===== src/rtl/sha256_msg_ctrl.sv =====
// Message-level sequencer: accepts one config per message, feeds 512-bit blocks to the
// SHA-256 engine with init/next pulses, then presents the final digest over valid/ready.
//
// state    | meaning
// IDLE     | waiting for a message configuration
// WAIT_BLK | waiting for the next padded block (and an idle engine)
// ISSUE    | one-cycle init/next pulse to the engine
// BUSY     | engine compressing, waiting for eng_done
// OUT      | digest held until the deconstructor accepts it
module sha256_msg_ctrl #(
  parameter int INPACKETWIDTH  = 512,
  parameter int OUTPACKETWIDTH = 256,
  parameter int CFGSIZEWIDTH   = 64,
  localparam int BCW           = CFGSIZEWIDTH - 8
) (
  input  logic                      hclk,
  input  logic                      hreset,
  input  logic [CFGSIZEWIDTH-1:0]   cfg_size,
  input  logic [1:0]                cfg_scheme,
  input  logic                      cfg_valid,
  output logic                      cfg_ready,
  input  logic [INPACKETWIDTH-1:0]  in_packet,
  input  logic                      in_packet_last,
  input  logic                      in_packet_valid,
  output logic                      in_packet_ready,
  output logic [INPACKETWIDTH-1:0]  eng_block,
  output logic                      eng_mode,
  output logic                      eng_init,
  output logic                      eng_next,
  input  logic                      eng_ready,
  input  logic                      eng_done,
  input  logic [OUTPACKETWIDTH-1:0] eng_digest,
  output logic [OUTPACKETWIDTH-1:0] out_packet,
  output logic                      out_packet_last,
  output logic                      out_packet_valid,
  input  logic                      out_packet_ready,
  output logic [15:0]               msg_count,
  output logic [BCW-1:0]            block_count,
  output logic                      err_len,
  output logic                      err_cfg,
  input  logic                      err_clear
);

  typedef enum logic [2:0] {
    S_IDLE, S_WAIT_BLK, S_ISSUE, S_BUSY, S_OUT
  } state_t;

  state_t                    state_q, state_d;
  logic [BCW-1:0]            exp_q, exp_d;
  logic                      mode_q, mode_d;
  logic [BCW-1:0]            bc_q, bc_d;
  logic [INPACKETWIDTH-1:0]  blk_q, blk_d;
  logic                      last_q, last_d;
  logic [OUTPACKETWIDTH-1:0] out_q, out_d;
  logic [15:0]               msg_q, msg_d;
  logic                      err_len_q, err_len_d;
  logic                      err_cfg_q, err_cfg_d;
  logic                      len_set, cfg_set;
  logic [BCW:0]              bc_inc;

  // Count after this block is issued, one bit wider so it never wraps against exp_q.
  assign bc_inc = {1'b0, bc_q} + {{BCW{1'b0}}, 1'b1};

  always_comb begin
    state_d = state_q;
    exp_d   = exp_q;
    mode_d  = mode_q;
    bc_d    = bc_q;
    blk_d   = blk_q;
    last_d  = last_q;
    out_d   = out_q;
    msg_d   = msg_q;
    len_set = 1'b0;
    cfg_set = 1'b0;
    case (state_q)
      S_IDLE: begin
        if (cfg_valid) begin
          if (cfg_scheme[1]) begin
            cfg_set = 1'b1;
          end else begin
            // Blocks = ceil((len + 1 + 64) / 512) after padding.
            exp_d   = BCW'(({1'b0, cfg_size} + (CFGSIZEWIDTH+1)'(576)) >> 9);
            mode_d  = ~cfg_scheme[0];
            bc_d    = '0;
            state_d = S_WAIT_BLK;
          end
        end
      end
      S_WAIT_BLK: begin
        if (in_packet_valid && eng_ready) begin
          blk_d   = in_packet;
          last_d  = in_packet_last;
          len_set = in_packet_last ? (bc_inc != {1'b0, exp_q})
                                   : (bc_inc >= {1'b0, exp_q});
          state_d = S_ISSUE;
        end
      end
      S_ISSUE: begin
        bc_d    = bc_inc[BCW-1:0];
        state_d = S_BUSY;
      end
      S_BUSY: begin
        if (eng_done) begin
          if (last_q) begin
            out_d   = eng_digest;
            state_d = S_OUT;
          end else begin
            state_d = S_WAIT_BLK;
          end
        end
      end
      S_OUT: begin
        if (out_packet_ready) begin
          msg_d   = msg_q + 16'd1;
          state_d = S_IDLE;
        end
      end
      default: state_d = S_IDLE;
    endcase
    err_len_d = len_set | (err_len_q & ~err_clear);
    err_cfg_d = cfg_set | (err_cfg_q & ~err_clear);
  end

  always_ff @(posedge hclk) begin
    if (hreset) begin
      state_q   <= S_IDLE;
      exp_q     <= '0;
      mode_q    <= 1'b0;
      bc_q      <= '0;
      blk_q     <= '0;
      last_q    <= 1'b0;
      out_q     <= '0;
      msg_q     <= '0;
      err_len_q <= 1'b0;
      err_cfg_q <= 1'b0;
    end else begin
      state_q   <= state_d;
      exp_q     <= exp_d;
      mode_q    <= mode_d;
      bc_q      <= bc_d;
      blk_q     <= blk_d;
      last_q    <= last_d;
      out_q     <= out_d;
      msg_q     <= msg_d;
      err_len_q <= err_len_d;
      err_cfg_q <= err_cfg_d;
    end
  end

  // Ready is masked while reset is held so every output reads 0 during reset.
  assign cfg_ready        = (state_q == S_IDLE) && !hreset;
  assign in_packet_ready  = (state_q == S_WAIT_BLK) && eng_ready;
  assign eng_init         = (state_q == S_ISSUE) && (bc_q == '0);
  assign eng_next         = (state_q == S_ISSUE) && (bc_q != '0);
  assign eng_block        = blk_q;
  assign eng_mode         = mode_q;
  assign out_packet       = out_q;
  assign out_packet_valid = (state_q == S_OUT);
  assign out_packet_last  = (state_q == S_OUT);
  assign msg_count        = msg_q;
  assign block_count      = bc_q;
  assign err_len          = err_len_q;
  assign err_cfg          = err_cfg_q;

endmodule


===== config.mk =====
export PLATFORM = ihp-sg13g2
export DESIGN_NAME = sha256_msg_ctrl
export DESIGN_NICKNAME = d
export VERILOG_FILES = /design/src/rtl/sha256_msg_ctrl.sv
export SDC_FILE = /design/constraint.sdc
export NUM_CORES = 2
export LEC_CHECK = 0
export ABC_AREA = 1
export BUFFER_PORTS_ARGS = -buffer_cell sg13g2_buf_4
export CAP_MARGIN = 20
export CORE_AREA = 18 18 560 563
export CTS_CLUSTER_SIZE = 5
export DETAILED_ROUTE_END_ITERATION = 7
export DIE_AREA = 0 0 578 581
export SETUP_SLACK_MARGIN = 0.1
export SYNTH_ARGS = -nofsm -noshare
export SYNTH_HDL_FRONTEND = slang
export SYNTH_SLANG_ARGS = --single-unit

===== constraint.sdc =====
create_clock -name hclk -period 3.3 [get_ports hclk]
set_clock_uncertainty 0.2 [all_clocks]
set_input_delay 0.165 -clock hclk [delete_from_list [all_inputs] [get_ports hclk]]
set_output_delay 0.165 -clock hclk [all_outputs]
set_load 0.05 [all_outputs]

# [Word-level counts from Yosys, hierarchy flattened]
# Index checks and enable logic that the tools add are counted.
[classes] n_addsub=3 order_cmp=1 eq_ne=10 muxes=16 bitwise_logic=7 n_reduce_logical=16
[op_table] op="$mux 56" count=2
[op_table] op="$pmux 56 s2" count=1
[op_table] op="$add 64x10->65 const B" count=1
[op_table] op="$add 56x1->57 const B" count=1
[op_table] op="$ge 57x56->1" count=1
[op_table] op="$ne 57x56->1" count=1
[op_table] op="$logic_not 56->1" count=1
[op_table] op="$reduce_bool 56->1" count=1
[op_table] op="$mux 3" count=6
[op_table] op="$add 16x1->16 const B" count=1
[op_table] op="$pmux 3 s5" count=1
[op_table] op="$reduce_and 3->1" count=3
[op_table] op="$ne 2x2->1 const B" count=4
[op_table] op="$eq 3x2->1 const B" count=2
[op_table] op="$mux 1" count=6
[op_table] op="$logic_and 1x1->1" count=5
[op_table] op="$reduce_and 5->1" count=1
[op_table] op="$reduce_and 2->1" count=2
[op_table] op="$eq 3x1->1 const B" count=1
[op_table] op="$eq 3x3->1 const B" count=1
[op_table] op="$logic_not 3->1" count=1
[op_table] op="$not 1->1" count=3
[op_table] op="$and 1x1->1" count=2
[op_table] op="$ne 2x1->1 const B" count=1
[op_table] op="3 further kinds" count=4
[totals] reg_bits=903 output_inout_bits=849 wordCells=63

# [Depth between registers and ports, before layout]
[logic_depth] depth_word=6 mapped_depth=38

# [Worst setup path after synthesis]
# OpenSTA, ideal clock, no wires.
[synth_path] path_type="register to register" from="reg bc_q[2], in the netlist block_count[2]" to="reg err_len_q, in the netlist err_len" t_arrival_ns=2.989 required_time_ns=2.981 path_slack_ns=-0.007 stages_incl_launch_ff=31 path_buffers=7 path_cell_list="dfrbpq_1 > buf_8 > nand3_1 > buf_2 > nor2_2 > nand4_1 > buf_4 > nor3_2 > nand4_1 > nor3_2 > nand4_1 > buf_2 > nor3_2 > nand4_1 > buf_2 > nor3_2 > buf_8 > nand2_2 > nor2_2 > nand4_1 > buf_2 > nand2b_1 > nand2_1 > nor2_1 > nor2b_1 > nand2_1 > nor3_2 > nand2_1 > nand3_1 > nand2_1 > nand2_1"
[synth_between] elab_chain_len=6
[synth_rtl] element="start, declared" line_no="51" rtl="logic [BCW-1:0] bc_q, bc_d;"
[synth_rtl] element="start signal, assigned" line_no="129" rtl="bc_q <= '0;"
[synth_rtl] element="start signal, assigned" line_no="140" rtl="bc_q <= bc_d;"
[synth_rtl] element="$add 56x1->57 *" line_no="62" rtl="assign bc_inc = {1'b0, bc_q} + {{BCW{1'b0}}, 1'b1};"
[synth_rtl] element="$ge 57x56->1 / $ne 57x56->1 (equally long branches)" line_no="94, 93"
[synth_rtl] element="$mux 1 *" line_no="93" rtl="len_set = in_packet_last ? (bc_inc != {1'b0, exp_q})"
[synth_rtl] element="$mux 1 *" line_no="90" rtl="if (in_packet_valid && eng_ready) begin"
[synth_rtl] element="$mux 1 *" line_no="75" rtl="case (state_q)"
[synth_rtl] element="$or 1x1->1 *" line_no="120" rtl="err_len_d = len_set | (err_len_q & ~err_clear);"
[synth_rtl] element="end signal, assigned" line_no="145" rtl="err_len_q <= err_len_d;"
[synth_rtl] element="end, declared" line_no="56" rtl="logic err_len_q, err_len_d;"
# Every way passes the cells marked *; elsewhere a longest branch is shown, timed or not.
# A chain may end at the register's enable or synchronous reset.

# [Worst setup path in the final report]
[layout_path] from="in cfg_size[12]" to="reg exp_q[43]"
[layout_between] elab_chain_len=1
[layout_rtl] element="start, declared" line_no="18" rtl="input logic [CFGSIZEWIDTH-1:0] cfg_size,"
[layout_rtl] element="$add 64x10->65" line_no="82" rtl="exp_d = BCW'(({1'b0, cfg_size} + (CFGSIZEWIDTH+1)'(576)) >> 9);"
[layout_rtl] element="end signal, assigned" line_no="138" rtl="exp_q <= exp_d;"
[layout_rtl] element="end, declared" line_no="49" rtl="logic [BCW-1:0] exp_q, exp_d;"
# No other way between the ends.

==> flow_summary.yaml <==
synth:
  average_cell_area_after_synthesis_sq_um: 15.9
  synth.cells.most_frequent: "sg13g2_inv_1, sg13g2_dfrbpq_1, sg13g2_a21oi_1, sg13g2_o21ai_1, sg13g2_buf_1"
  synth_area_leader_cell: "sg13g2_dfrbpq_1"
  synth_ff_type: "sg13g2_dfrbpq_1"
  ys.warnings.count: 1
  yosys.cell_types.count: 34
  synth_top_area_frac: 0.594
  post-synth-top-count-cell: "sg13g2_inv_1"
  synth-seq-cells: 903
  syn_area_sq_mm: 0.0744
  synthCells: 4675
  synth_sequential_area_ratio: 0.594
  synth_area_leaders: "sg13g2_dfrbpq_1, sg13g2_a21oi_1, sg13g2_o21ai_1, sg13g2_inv_1, sg13g2_buf_1"
worst_setup_path:
  cell_mode_on_critical_path: "sg13g2_nor2_2"
  critical_path_required_ns: 3.40
  critPathLaunchType: "primary input"
  crit_type: "in2reg"
  critical_path.reg2reg.endpoint: "err_len"
  timing.reg2reg.setup_slack_ns: 0.07
  r2r-start: "block_count[0]"
  crit_fanout: 3
  critPathCaptureType: "flip-flop"
  crit_path_max_incr_delay_ns: 0.37
  critPathTopFamily: "simple AND/OR/NAND/NOR gates"
  cp_num_buf_inv: 8
  cp.arrival_ns: 3.36
  ff2ff_path_depth: 27
  critPathSlowestCell: "sg13g2_dlygate4sd3_1"
placed_design:
  portBuffers: 1685
  finalWeightedCongestion: 0.721
  hpwlAfterDp_mm: 278
  place_inst: 7455
floorplanning:
  floorplan.rows: 143
  die_x_microns: 578
  tapCellCount: 0
  die-height_microns: 581
  start_util: 0.254
  top_level_ports: 1692
  core_area_sq_mm: 0.293
  fp.dieArea_sq_mm: 0.336
sta:
  setup_viol: 0
  final-hold-violation-count: 0
  fin_crit_ns: 3.26
  unrepaired_setup_endpoints_after_global_routing: "true"
  slew_headroom: 0.790
  f_max_ghz: 0.306
  final-max-slew-violation-count: 0
  fanout_violations: 1
  tightestPinTransition_ns: 0.527
  final_min_period_over_clock_period: 0.989
power:
  power.total_mw: 35.6
  vdd_drop_max_v: 0.00770
  switching_portion_of_total_power: 0.205
  leakage_power_nw: 11100
  p_clk_frac: 0.426
  seq_power_share: 0.445
  net-switching-power_mw: 7.27
  p_int_mw: 28.3
  pwr-share-comb: 0.129
  p_per_area_mw_per_mm2: 257
route:
  detail_route.wirelength_mm: 359
  post_drt_wl_per_cell_microns: 39.9
  detailedRoute.firstIterationViolations: 5081
  metal3_wirelength_mm: 150
  first_pass_iters: 5
  wl_metal4_mm: 32.9
  drcViolationCount: 0
  drt.antenna.violating_nets: 0
  drt-vias-per-instance: 5.70
  vias: 51200
  route.layer.metal2.wl_mm: 174
grt:
  first_pass_grt_wire_length_mm: 462
  total_congestion_overflow_after_global_routing: 0
  grt_antenna_before_repair: 32
  grt_start_max_net_pins: 17
  first_global_vias: 48100
  grtUsageTotal: 0.127
hold_path:
  timing.hold.worst.start: "eng_block[381]"
  hold-path-cell-count: 2
  class_of_the_most_critical_hold_timing_path: "reg2reg"
  holdPathEnd: "eng_block[381]"
cts:
  worstSkewPairLatency_ns: 0.42
  clock-root-buffer: "sg13g2_buf_16"
  cts.sink_count: 903
  path_clk_slew_ns: 0.02
  cts-buffers-inserted: 230
  clock_tree.htree_level_count: 5
  tritoncts: "done"
  cts.path.max_buffers: 4
status:
  violations: "max-fanout violations"
  run_status: "finished, violations left"
final_layout:
  post_route_cells_drive_above_1_share: 0.226
  final_nets: 9801
  final_cells: 8983
  area_growth_synth_to_finish_pct: 86.1
run:
  timing.max_cap.violations: 0
==> registers in the layout, indices dropped and copies added (netlist names) <==
register,count
last_q,1
block_count,56
eng_block,512
exp_q,56
out_packet,256
err_len,1
state_q,3
err_cfg,1
eng_mode,1
msg_count,16
==> power by group through the flow <==
stage / clock network [mW] / registers [mW] / logic (mW)
finish: 15.1 / 15.8 / 4.58
global route: 15.7 / 15.9 / 4.83
CTS: 15.1 / 15.8 / 4.28
detailed placement: 0 / 15.9 / 3.40
global placement: 0 / 15.9 / 3.38
floorplan: 0 / 16.6 / 0.905
==> stage by stage <==
stage                     hold WS (ns)  setup slack (ns)  setup TNS (ns)  area (sq um)  utilization
after floorplan                 0.0371            0.0897               0         81000            -
after global placement          0.0775             0.109               0        107000        0.365
after detailed placement        0.0805            0.0543               0        107000        0.365
after CTS                    0.0000263             0.115               0        135000        0.460
after global routing          -0.00607            -0.115          -0.115        139000        0.473
final                           0.0852            0.0370               0        139000        0.473
==> cell usage in the layout, fill, tap and decap left out, types with 64 or more instances in the layout <==
| cell | instances |
|---|---|
| sg13g2_a21oi_1 | 901 |
| sg13g2_buf_1 | 539 |
| sg13g2_buf_16 | 241 |
| sg13g2_buf_4 | 1694 |
| sg13g2_dfrbpq_1 | 898 |
| sg13g2_dlygate4sd3_1 | 1235 |
| sg13g2_inv_1 | 951 |
| sg13g2_nand2_1 | 268 |
| sg13g2_nand3_1 | 64 |
| sg13g2_nor2_1 | 79 |
| sg13g2_o21ai_1 | 858 |
| sg13g2_tiehi | 903 |
==> how the worst max path moves through the flow <==
stage	start	depth (start not counted)	endpoint	slack (ns)
floorplan	block_count[2]	30	err_len	0.09
global placement	cfg_size[7]	28	exp_q[44]	0.11
detailed placement	cfg_size[8]	26	exp_q[54]	0.05
CTS	block_count[1]	24	err_len	0.11
global route	block_count[0]	26	err_len	-0.12
finish	cfg_size[12]	27	exp_q[43]	0.04
==> worst min-delay path: stages (launching register included) <==
cell	delay (ns)
sg13g2_dfrbpq_1	0.17
sg13g2_inv_1	0.03
sg13g2_a21oi_1	0.05
==> per-layer routing <==
metal	vias up	GRT usage	share of wire
Metal1	23500	-	-
Metal2	24400	0.307	0.49
Metal3	3106	0.197	0.42
Metal4	130	0.0162	0.092
Metal5	-	0.000996	0.0047
==> logic make-up after synthesis <==
logic type | Yosys count | share of synthesized area
and+or+nand+nor | 618 | 0.0698
buffers and inverters | 1307 | 0.105
AOI/OAI and AO/OA | 1778 | 0.217
xor gates and xnor gates | 68 | 0.0133
other | 1 | 0.0000975
DFF | 903 | 0.594
==> cell type report <==
type | instances | area [sq um]
flip-flops and latches | 903 | 44200
multi-input cells | 2464 | 22500
repair buffers | 3504 | 49100
tie cells | 903 | 6550
clock inverters | 1 | 7.26
fillers | 16000 | 154000
clock buffers | 245 | 11000
diodes | 11 | 59.9
inverters | 952 | 5180
==> repair_timing <==
item | CTS | global route
hold buffers | 1023 | 220
endpoints found under the setup margin | 0 | 14
resized for setup | 0 | 35
endpoints found under the hold margin | 835 | 220
setup buffers | 0 | 33
No activity file was read; power rests on OpenSTA's default activity.
